$ cat config.mk
export PLATFORM = asap7
export DESIGN_NAME = uart_tx_feeder_flat
export DESIGN_NICKNAME = d
export VERILOG_FILES = /design/src/rtl/uart_tx_feeder_if.sv /design/src/rtl/uart_tx_feeder.sv /design/src/flat_wrapper.sv
export SDC_FILE = /design/constraint.sdc
export NUM_CORES = 1
export LEC_CHECK = 0
export BUFFER_PORTS_ARGS = -buffer_cell BUFx4_ASAP7_75t_R
export CORE_ASPECT_RATIO = 0.75
export CORE_MARGIN = 1
export CORE_UTILIZATION = 50
export CORNER = BC
export CTS_BUF_LIST = BUFx4_ASAP7_75t_R BUFx8_ASAP7_75t_R
export DETAILED_ROUTE_END_ITERATION = 7
export PLACE_DENSITY = 0.8
export SLEW_MARGIN = 5
export SYNTH_ARGS = -nofsm -noshare
export SYNTH_HDL_FRONTEND = slang
export SYNTH_SLANG_ARGS = --single-unit
$ cat constraint.sdc
# times in ps, capacitances in fF
create_clock -name clk -period 260 [get_ports clk]
set_input_delay 65 -clock clk [delete_from_list [all_inputs] [get_ports clk]]
set_output_delay 65 -clock clk [all_outputs]
set_load 3 [all_outputs]
$ cat src/rtl/uart_tx_feeder_if.sv
// ============================================================================
// Module : uart_tx_feeder_if
// Host write port and sequencer handshake bundle for uart_tx_feeder.
// Rev    : 1.0 - initial release
// ============================================================================
`default_nettype none

interface uart_tx_feeder_if #(
  parameter int DATA_WIDTH = 8,
  parameter int ADDR_WIDTH = 2
);
  logic                  wr_en;
  logic [DATA_WIDTH-1:0] wr_data;
  logic                  tx_busy;
  logic                  tx_done;
  logic                  tx_en;
  logic [DATA_WIDTH-1:0] tx_data;
  logic                  full;
  logic                  empty;
  logic [ADDR_WIDTH:0]   count;
  logic                  overflow;

  modport master (
    output wr_en, wr_data, tx_busy, tx_done,
    input  tx_en, tx_data, full, empty, count, overflow
  );

  modport slave (
    input  wr_en, wr_data, tx_busy, tx_done,
    output tx_en, tx_data, full, empty, count, overflow
  );
endinterface

`default_nettype wire

$ cat src/rtl/uart_tx_feeder.sv
// ============================================================================
// Module : uart_tx_feeder
// Byte FIFO plus framing FSM feeding the UART bit sequencer.
// Option : define UART_TX_B2B_EN to chain queued frames without an idle gap.
// Rev    : 1.0 - initial release
// ============================================================================
`default_nettype none

module uart_tx_feeder #(
  parameter int DATA_WIDTH = 8,
  parameter int DEPTH      = 4,
  parameter int ADDR_WIDTH = 2
) (
  input  logic              clk,
  input  logic              arst_n,
  input  logic              rst,
  uart_tx_feeder_if.slave   bus
);

`ifdef UART_TX_B2B_EN
  localparam bit B2B = 1'b1;
`else
  localparam bit B2B = 1'b0;
`endif

  localparam logic [ADDR_WIDTH:0] FULL_COUNT = (ADDR_WIDTH+1)'(DEPTH);

  typedef enum logic [1:0] {
    IDLE = 2'd0,
    ARM  = 2'd1,
    SEND = 2'd2
  } state_t;

  state_t                state;
  state_t                state_nxt;

  logic [DATA_WIDTH-1:0] mem [DEPTH];
  logic [ADDR_WIDTH-1:0] wr_ptr;
  logic [ADDR_WIDTH-1:0] rd_ptr;
  logic [ADDR_WIDTH:0]   count_q;
  logic                  done_q;
  logic                  tx_en_q;
  logic [DATA_WIDTH-1:0] tx_data_q;
  logic                  overflow_q;

  logic                  full;
  logic                  empty;
  logic                  done_rise;
  logic                  pop;
  logic                  push;
  logic                  drop;

  assign full      = (count_q == FULL_COUNT);
  assign empty     = (count_q == '0);
  assign done_rise = ~done_q & bus.tx_done;
  // A pop in the same cycle frees a slot, so a write while full is still taken.
  assign push      = bus.wr_en & (~full | pop);
  assign drop      = bus.wr_en & full & ~pop;

  always_ff @(posedge clk or negedge arst_n) begin
    if (!arst_n) begin
      state <= IDLE;
    end else if (rst) begin
      state <= IDLE;
    end else begin
      state <= state_nxt;
    end
  end

  always_comb begin
    state_nxt = state;
    pop       = 1'b0;
    case (state)
      IDLE: begin
        if (!empty) begin
          pop       = 1'b1;
          state_nxt = ARM;
        end
      end
      ARM: begin
        if (bus.tx_busy) state_nxt = SEND;
      end
      SEND: begin
        if (done_rise) begin
          if (B2B && !empty) begin
            pop       = 1'b1;
            state_nxt = ARM;
          end else begin
            state_nxt = IDLE;
          end
        end
      end
      default: state_nxt = IDLE;
    endcase
  end

  always_ff @(posedge clk or negedge arst_n) begin
    if (!arst_n) begin
      done_q     <= 1'b1;
      tx_en_q    <= 1'b0;
      tx_data_q  <= '0;
      wr_ptr     <= '0;
      rd_ptr     <= '0;
      count_q    <= '0;
      overflow_q <= 1'b0;
    end else if (rst) begin
      done_q     <= 1'b1;
      tx_en_q    <= 1'b0;
      tx_data_q  <= '0;
      wr_ptr     <= '0;
      rd_ptr     <= '0;
      count_q    <= '0;
      overflow_q <= 1'b0;
    end else begin
      done_q  <= bus.tx_done;
      tx_en_q <= (state_nxt != IDLE);
      if (pop)  tx_data_q <= mem[rd_ptr];
      if (push) wr_ptr    <= wr_ptr + ADDR_WIDTH'(1);
      if (pop)  rd_ptr    <= rd_ptr + ADDR_WIDTH'(1);
      if (push && !pop)      count_q <= count_q + (ADDR_WIDTH+1)'(1);
      else if (pop && !push) count_q <= count_q - (ADDR_WIDTH+1)'(1);
      if (drop) overflow_q <= 1'b1;
    end
  end

  // Storage needs no reset: pointers and count define what is valid.
  always_ff @(posedge clk) begin
    if (push) mem[wr_ptr] <= bus.wr_data;
  end

  assign bus.tx_en    = tx_en_q;
  assign bus.tx_data  = tx_data_q;
  assign bus.full     = full;
  assign bus.empty    = empty;
  assign bus.count    = count_q;
  assign bus.overflow = overflow_q;

endmodule

`default_nettype wire
$ cat src/flat_wrapper.sv
// flat-port wrapper written by rule: the top's interface ports become plain ports
module uart_tx_feeder_flat 
#(
  parameter int DATA_WIDTH = 8,
  parameter int DEPTH      = 4,
  parameter int ADDR_WIDTH = 2
)
  (clk, arst_n, rst, bus_wr_en, bus_wr_data, bus_tx_busy, bus_tx_done, bus_tx_en, bus_tx_data, bus_full, bus_empty, bus_count, bus_overflow);
  uart_tx_feeder_if #(.DATA_WIDTH(DATA_WIDTH), .ADDR_WIDTH(ADDR_WIDTH)) bus_i ();
  input  logic clk;
  input  logic arst_n;
  input  logic rst;
  input wire logic [$bits(bus_i.wr_en)-1:0] bus_wr_en;
  input wire logic [$bits(bus_i.wr_data)-1:0] bus_wr_data;
  input wire logic [$bits(bus_i.tx_busy)-1:0] bus_tx_busy;
  input wire logic [$bits(bus_i.tx_done)-1:0] bus_tx_done;
  output wire logic [$bits(bus_i.tx_en)-1:0] bus_tx_en;
  output wire logic [$bits(bus_i.tx_data)-1:0] bus_tx_data;
  output wire logic [$bits(bus_i.full)-1:0] bus_full;
  output wire logic [$bits(bus_i.empty)-1:0] bus_empty;
  output wire logic [$bits(bus_i.count)-1:0] bus_count;
  output wire logic [$bits(bus_i.overflow)-1:0] bus_overflow;
  assign bus_i.wr_en = bus_wr_en;
  assign bus_i.wr_data = bus_wr_data;
  assign bus_i.tx_busy = bus_tx_busy;
  assign bus_i.tx_done = bus_tx_done;
  assign bus_tx_en = bus_i.tx_en;
  assign bus_tx_data = bus_i.tx_data;
  assign bus_full = bus_i.full;
  assign bus_empty = bus_i.empty;
  assign bus_count = bus_i.count;
  assign bus_overflow = bus_i.overflow;
  uart_tx_feeder #(.DATA_WIDTH(DATA_WIDTH), .DEPTH(DEPTH), .ADDR_WIDTH(ADDR_WIDTH)) u_core (.clk(clk), .arst_n(arst_n), .rst(rst), .bus(bus_i));
endmodule
Yosys cells after proc, flatten, opt, wreduce, memory -nomap -nowiden
Memories as Yosys holds them, arrays and structs flattened.
Index checks and enable logic that the tools add are counted.

storage, ports and cells
  memory bits (writable) = 32
  logic and storage cells = 57
  ROM bits = 0
  latch bits = 0
  bits in registers = 20
  memories kept = 1

memory list
  memory      depth  bits a word  rd ports  clocked after Yosys merged registers in  wr ports  line                  text
  u_core.mem  4      8            1         0                                        1         uart_tx_feeder.sv:37  logic [DATA_WIDTH-1:0] mem [DEPTH];

operators by class
  multipliers = 0
  add/sub/neg operators = 4
  reductions and logical operators = 11
  order comparisons = 0
  shifts and indexed selects = 0
  bitwise gates (word level) = 8
  multiplexer cells = 22
  divide/modulo/power cells = 0
  eq/ne operators = 3

operators with widths
  kind                 number
  $mux 2               8
  $mux 8               2
  $mux 3               3
  $mux 1               8
  $reduce_bool 2->1    4
  $pmux 2 s3           1
  $add 2x1->2 const B  2
  $and 1x1->1          4
  $add 3x1->3 const B  1
  $eq 3x3->1 const B   1
  $logic_not 3->1      1
  $not 1->1            3
  $reduce_bool 3->1    1
  $sub 3x1->3 const B  1
  $eq 2x1->1 const B   1
  $eq 2x2->1 const B   1
  $logic_and 1x1->1    2
  $logic_not 1->1      2
  $logic_not 2->1      1
  $or 1x1->1           1

Logic depth before layout (Yosys ltp)
Gate-level depths: netlist of the first run.

  depth in word-level cells = 10
  gate-level depth with buffers = 7
  depth with buffers taken out = 4

Worst setup path after synthesis of the first run
No wires, ideal clock.

  kind = register to register
  start = register u_core.state[1]
  end = memory u_core.mem[1][0]
  path slack = 82.0 ps
  stages on the path, launching flop included = 6
  arrival time = 162.9 ps
  clock period less this slack = 178.0 ps
  cells stage by stage = DFFASRHQNx1 AND2x2 OA31x2 BUFx3 AND4x1 AO21x2

on the way
  longest elaborated chain between the ends = 6

ends and longest elaborated chain
  item                          line                   text
  start, declared               uart_tx_feeder.sv:34   state_t state;
  start signal, assigned        uart_tx_feeder.sv:66   state <= state_nxt;
  $logic_not 2->1               uart_tx_feeder.sv:73   case (state)
  $mux 1                        uart_tx_feeder.sv:73
  $or 1x1->1                    uart_tx_feeder.sv:57   assign push = bus.wr_en & (~full | pop);
  $and 1x1->1                   uart_tx_feeder.sv:57
  $mux 1                        uart_tx_feeder.sv:128  if (push) mem[wr_ptr] <= bus.wr_data;
  $mux 1 (implied by the code)  uart_tx_feeder.sv:128
  end, declared                 uart_tx_feeder.sv:37

No other way between the ends.

Final worst setup path of the first run
  start = register u_core.count_q[0] (netlist: u_core.bus.count[0])
  end = output bus_full

on the way
  longest elaborated chain between the ends = 1

ends and longest elaborated chain
  item                    line                   text
  start, declared         uart_tx_feeder.sv:40   logic [ADDR_WIDTH:0] count_q;
  start signal, assigned  uart_tx_feeder.sv:120  if (push && !pop) count_q <= count_q + (ADDR_WIDTH+1)'(1);
  start signal, assigned  uart_tx_feeder.sv:121  else if (pop && !push) count_q <= count_q - (ADDR_WIDTH+1)'(1);
  $eq 3x3->1              uart_tx_feeder.sv:53   assign full = (count_q == FULL_COUNT);
  end, declared           flat_wrapper.sv:19     output wire logic [$bits(bus_i.full)-1:0] bus_full;

No other way between the ends.

==> flow_summary_export.csv, run 1 <==
group,metric,value,unit
routing,drc,0,
flow_run,drv_cap,0,
power,power_leakage,23.2,nW
final_layout,nets,340,
placement,dpl.hpwl,477,µm
clock_network,cts_tree,"done",
timing,fmax,4110,MHz
final_layout,drive_above_1_share,0.315,
clock_network,post_cts_resized,0,
global_route,overflow,0,
worst_setup_path,required,195,ps
synth,synth_area_leader_cell,"DFFHQNx1",
worst_setup_path,end_kind,"primary output",
die,start_util,0.525,
clock_network,root_buffer,"BUFx4",
clock_network,numCtsBuffers,5,
outcome,status,"finished clean",
power,power,0.000905,W
placement,gp_congestion,0.524,
timing,relSlewSlack,0.756,
synth,synth_most_common_cell,"INVx1",
synth,syn_inst,289,
global_route,grt_pass1_wl,1060,µm
routing,dr.pass1.iters,4,
worst_setup_path,worstPathMaxFanout,9,
routing,viasPerCell,6.70,
worst_setup_path,crit_top_cell,"AND2x2",
synth,yosysTopAreaCellShare,0.243,
synth,ys_top_cells_by_count,"INVx1 (44), NAND2x1 (35), DFFHQNx1 (32)",
worst_setup_path,cp.arrival,178,ps
final_layout,syn2layout_area_growth,11.5,%
clock_network,clk_latency,44,ps
final_layout,antenna_cells,0,
global_route,grt.total_usage,0.0705,
die,die_h,9.59,µm
synth,yosysSeqAreaShare,0.440,
synth,ys_ff_latch,52,
timing,hold_violations,0,
timing,report.final.slew_viol_count,0,
routing,ant_nets,0,
routing,wl,646,µm
clock_network,post-cts-setup-buffers,0,
clock_network,h-tree-depth,2,
die,dieArea,116,µm²
global_route,grt_pass1_vias,2265,
clock_network,clkTransAtPathRegs,21,ps
final_layout,final_util,0.585,
timing,fin_crit_sh,0.936,
power,vdd_drop_max,5.54,mV
clock_network,cts_hold_buf,0,
global_route,grt_max_degree,34,
die,core_area,73.2,µm²
die,rows,27,
synth,syn-mean-instance-area,0.133,µm²
placement,port_buffers,28,
worst_setup_path,critPathMaxStageDelay,67,ps
die,io_pins,29,
worst_setup_path,crit_path_cell_trace,"AND2x2 -> AND2x2 -> BUFx4",
clock_network,clkSinkCount,52,
synth,synth_flop_cell,"DFFHQNx1",
synth,yosysWarnings,1,
worst_setup_path,critical_path_class,"flop to primary output",
timing,worst_pin_slew,78.2,ps
synth,netlist_area,38.4,µm²
synth,synth.area.top_cells,"DFFHQNx1 (24%), DFFASRHQNx1 (20%), NAND2x1 (8.0%)",
hold_path,hold_class,"input port to asynchronous set/reset pin",
timing,final.setup_skew,2.99,ps
timing,period_minus_slack,243,ps
power,p_per_area,21100,nW/µm²
synth,async_flop_share,0.385,
routing,drt_iter0_markers,62,
worst_setup_path,slowest_stage,"DFFASRHQNx1",
synth,synth.distinct_cells,32,
worst_setup_path,setup.worst_path.start_class,"flop",
clock_network,clockBufferDepth,2,
timing,final.setup.tns,0,ps
routing,post_drt_wl_per_cell,1.70,µm
die,dieWidth,12.1,µm
timing,finalSetupViolCount,0,
routing,vias,2552,
timing,rsz0062_at_grt,"no",
cells in the final DEF, fill, tap and decap left out, types with 13 or more instances in the layout:
master       instances
AND4x1              17
BUFx4               34
DFFASRHQNx1         20
DFFHQNx1            32
INVx1               44
NAND2x1             35
OA211x2             16
OA21x2              21
OR3x1               13
TIEHIx1             20
power by group:
part,switching (W),internal (W),total [W]
clock,0.0000974,0.0000761,0.000173
combinational,0.000137,0.000156,0.000292
sequential,0.0000499,0.000390,0.000440
worst paths after layout:
kind | startpoint | slack [ps] | to | cells past startpoint
max | u_core.bus.count[0] | 17 | bus_full | 3
min | arst_n | 23 | u_core.bus.count[0] | 1
max reg2reg | u_core.bus.count[0] | 54 | u_core.mem[3][4] | 4
min reg2reg | u_core.mem[2][3] | 36 | u_core.mem[2][3] | 1
max in group asynchronous | arst_n | 209 | u_core.done_q | 1
min in group clk | rst | 35 | u_core.bus.tx_en | 2
worst max-delay path: cells and delay by family (launching register included):
family | cells | cell delay, ps
buffers and inverters | 1 | 20
and+or+nand+nor | 2 | 47
DFF | 1 | 67
layer usage:
metal  up-vias  track usage  routed length, µm
M1        1022            -                  -
M3         191        0.114                260
M7           -            0                  0
M4          22       0.0201                 80
M5           0       0.0159                 14
M2        1317        0.196                290
M6           0            0                  0
flip-flops by register name, indices dropped and copies added (netlist names):
name and cells:
u_core.wr_ptr 2, u_core.bus.tx_en 1, u_core.mem 32, u_core.bus.count 3, u_core.done_q 1, u_core.rd_ptr 2, u_core.bus.tx_data 8, u_core.bus.overflow 1
u_core.state 2
stage by stage:
step                      cells  setup WS [ps]  hold slack [ps]  instance area [µm²]
after floorplan             308           82.0             35.2                 39.3
after global placement      373           54.1             36.7                 42.0
after CTS                   381           16.8             23.6                 42.9
after detailed placement    373           51.4             36.3                 42.0
after global routing        381           11.7             23.3                 42.9
final                       381           16.6             23.1                 42.9
logic make-up (layout without fill, tap and decap cells):
kind of cell    Yosys count  after routing  synth area share
compound gates           67             67             0.198
xor+xnor                  3              3            0.0125
buf+inv                  65             84             0.103
flops                    52             52             0.440
other cells               1             20           0.00114
simple gates            101            101             0.245
layout make-up:
class / instances / area [µm²]
fillers: 399 / 30.4
inverters: 45 / 1.98
clock buffers: 7 / 0.787
repair buffers: 31 / 3.12
clock inverters: 1 / 0.102
well taps: 54 / 1.57
tie cells: 20 / 0.875
multi-input cells: 171 / 17.5
flip-flops and latches: 52 / 16.9
Power figures use the tool's default switching activity.
==> run 2: changes to the inputs <==
- REMOVE_ABC_BUFFERS: not set -> 1
- SKIP_LAST_GASP: not set -> 1
==> run 2 against run 1 <==
Effect of this change: worst setup slack worse by 0.96 ps; final area shrank 0.20%; via count is 0.43% higher; critical path depth stayed put; clock power shrank 5%; core utilization fell by 0.12 points; non-clock buffer count stayed put; die area stayed put; combinational power barely moved; flip-flop and latch count did not move; routed wire length is 1.1% lower; critical path type unchanged.
==> flow_summary_export.csv, run 2 (synthesized netlist as in run 1, its figures left out) <==
group,metric,value,unit
worst_setup_path,ff2ff_setup_slack,58,ps
global_route,grt.total_usage,0.0692,
clock_network,clk_latency,45,ps
worst_setup_path,r2r_cells,4,
worst_setup_path,required,195,ps
timing,rsz0062_at_grt,"no",
worst_setup_path,cp.arrival,179,ps
routing,wl_m4,58,µm
power,power_leakage,23.1,nW
worst_setup_path,worstPathMaxFanout,9,
power,p_per_area,20900,nW/µm²
global_route,grt_max_degree,34,
clock_network,clkTransAtPathRegs,24,ps
final_layout,syn2layout_area_growth,11.3,%
final_layout,filler_cell_count,414,
die,die_h,9.59,µm
clock_network,cts_hold_buf,0,
die,io_pins,29,
timing,hold_violations,0,
routing,wl,639,µm
global_route,grt_pass1_vias,2269,
final_layout,mostFrequentLayoutCell,"INVx1",
die,rows,27,
routing,drc,0,
clock_network,clkSinkCount,52,
timing,final.setup_skew,3.84,ps
worst_setup_path,setup.worst_path.start_class,"flop",
power,vdd_drop_max,6.68,mV
clock_network,numCtsBuffers,5,
die,start_util,0.525,
timing,report.final.slew_viol_count,0,
routing,ant_nets,0,
timing,finalSetupViolCount,0,
final_layout,nets,340,
worst_setup_path,critical_path_class,"flop to primary output",
routing,drt_iter0_markers,48,
routing,dr.pass1.iters,3,
worst_setup_path,r2r_start,"u_core.bus.count[0]",
placement,dpl.hpwl,480,µm
routing,post_drt_wl_per_cell,1.68,µm
die,dieArea,116,µm²
worst_setup_path,end_kind,"primary output",
die,core_area,73.2,µm²
global_route,grt_pass1_wl,1040,µm
clock_network,post_cts_resized,0,
timing,fin_crit_sh,0.940,
final_layout,drive_above_1_share,0.315,
routing,wl_m3,273,µm
worst_setup_path,worstSetupStartpoint,"u_core.bus.count[0]",
timing,fmax,4090,MHz
timing,worst_pin_slew,81.3,ps
timing,worst_hold_slack,21.8,ps
final_layout,largest_reg_flops,32,
clock_network,cts_tree,"done",
routing,vias,2563,
final_layout,largest_register,"u_core.mem",
timing,period_minus_slack,244,ps
flow_run,drv_cap,0,
routing,viasPerCell,6.73,
clock_network,root_buffer,"BUFx4",
clock_network,post-cts-setup-buffers,0,
global_route,overflow,0,
clock_network,clockBufferDepth,2,
placement,port_buffers,28,
timing,setup_ws,15.7,ps
clock_network,h-tree-depth,2,
timing,final.setup.tns,0,ps
final_layout,final_cell_mix,"INVx1 (44), NAND2x1 (35), BUFx4 (34)",
timing,relSlewSlack,0.746,
final_layout,antenna_cells,0,
die,dieWidth,12.1,µm
hold_path,hold_class,"input port to asynchronous set/reset pin",
outcome,status,"finished clean",
worst_setup_path,cp-endpoint,"bus_full",
placement,gp_congestion,0.525,
placement,post-place-ws,51.3,ps
worst_setup_path,regToRegEndpoint,"u_core.mem[3][4]",
routing,wirelength_m2,284,µm
==> run 2: power breakdown <==
part           internal [W]  switching, W
logic              0.000156      0.000136
registers          0.000390     0.0000497
clock network     0.0000614      0.000103
total              0.000607      0.000289
==> run 2: per-layer routing <==
metal / track usage / vias to the layer above / share of wire
M1: - / 1022 / -
M5: 0.0263 / 0 / 0.036
M6: 0 / 0 / 0
M2: 0.182 / 1376 / 0.44
M4: 0.0143 / 24 / 0.091
M7: 0 / - / 0
M3: 0.118 / 141 / 0.43
==> run 2: worst min path at each step <==
| stage | from | to | cells past startpoint |
|---|---|---|---|
| detailed placement | u_core.mem[2][3] | u_core.mem[2][3] | 1 |
| global placement | u_core.mem[2][3] | u_core.mem[2][3] | 1 |
| global route | arst_n | u_core.bus.count[0] | 1 |
| CTS | arst_n | u_core.bus.count[0] | 1 |
| floorplan | u_core.mem[2][3] | u_core.mem[2][3] | 1 |
| finish | arst_n | u_core.bus.count[1] | 1 |
==> run 2: critical path: stages (launching register included) <==
cell and delay [ps]:
DFFASRHQNx1 67, AND2x2 30, AND2x2 16, BUFx4 20
==> run 2: layout make-up <==
| type | count | area [µm²] | area share |
|---|---|---|---|
| clock buffer | 6 | 0.612 | 0.0143 |
| clock inverter | 2 | 0.190 | 0.00443 |
| inverter | 45 | 1.98 | 0.0464 |
| multi-input combinational | 171 | 17.5 | 0.409 |
| sequential | 52 | 16.9 | 0.395 |
| tap | 54 | 1.57 | 0.0368 |
| tie | 20 | 0.875 | 0.0204 |
| timing repair buffer | 31 | 3.12 | 0.0729 |
==> run 2: through the flow <==
stage	total power, W	instances	area [µm²]	utilization
after CTS	0.000897	381	42.8	0.584
after global placement	0.000738	373	42.0	0.573
after detailed placement	0.000741	373	42.0	0.573
after global routing	0.000921	381	42.8	0.584
final	0.000896	381	42.8	0.584
after floorplan	0.000681	288	37.3	-
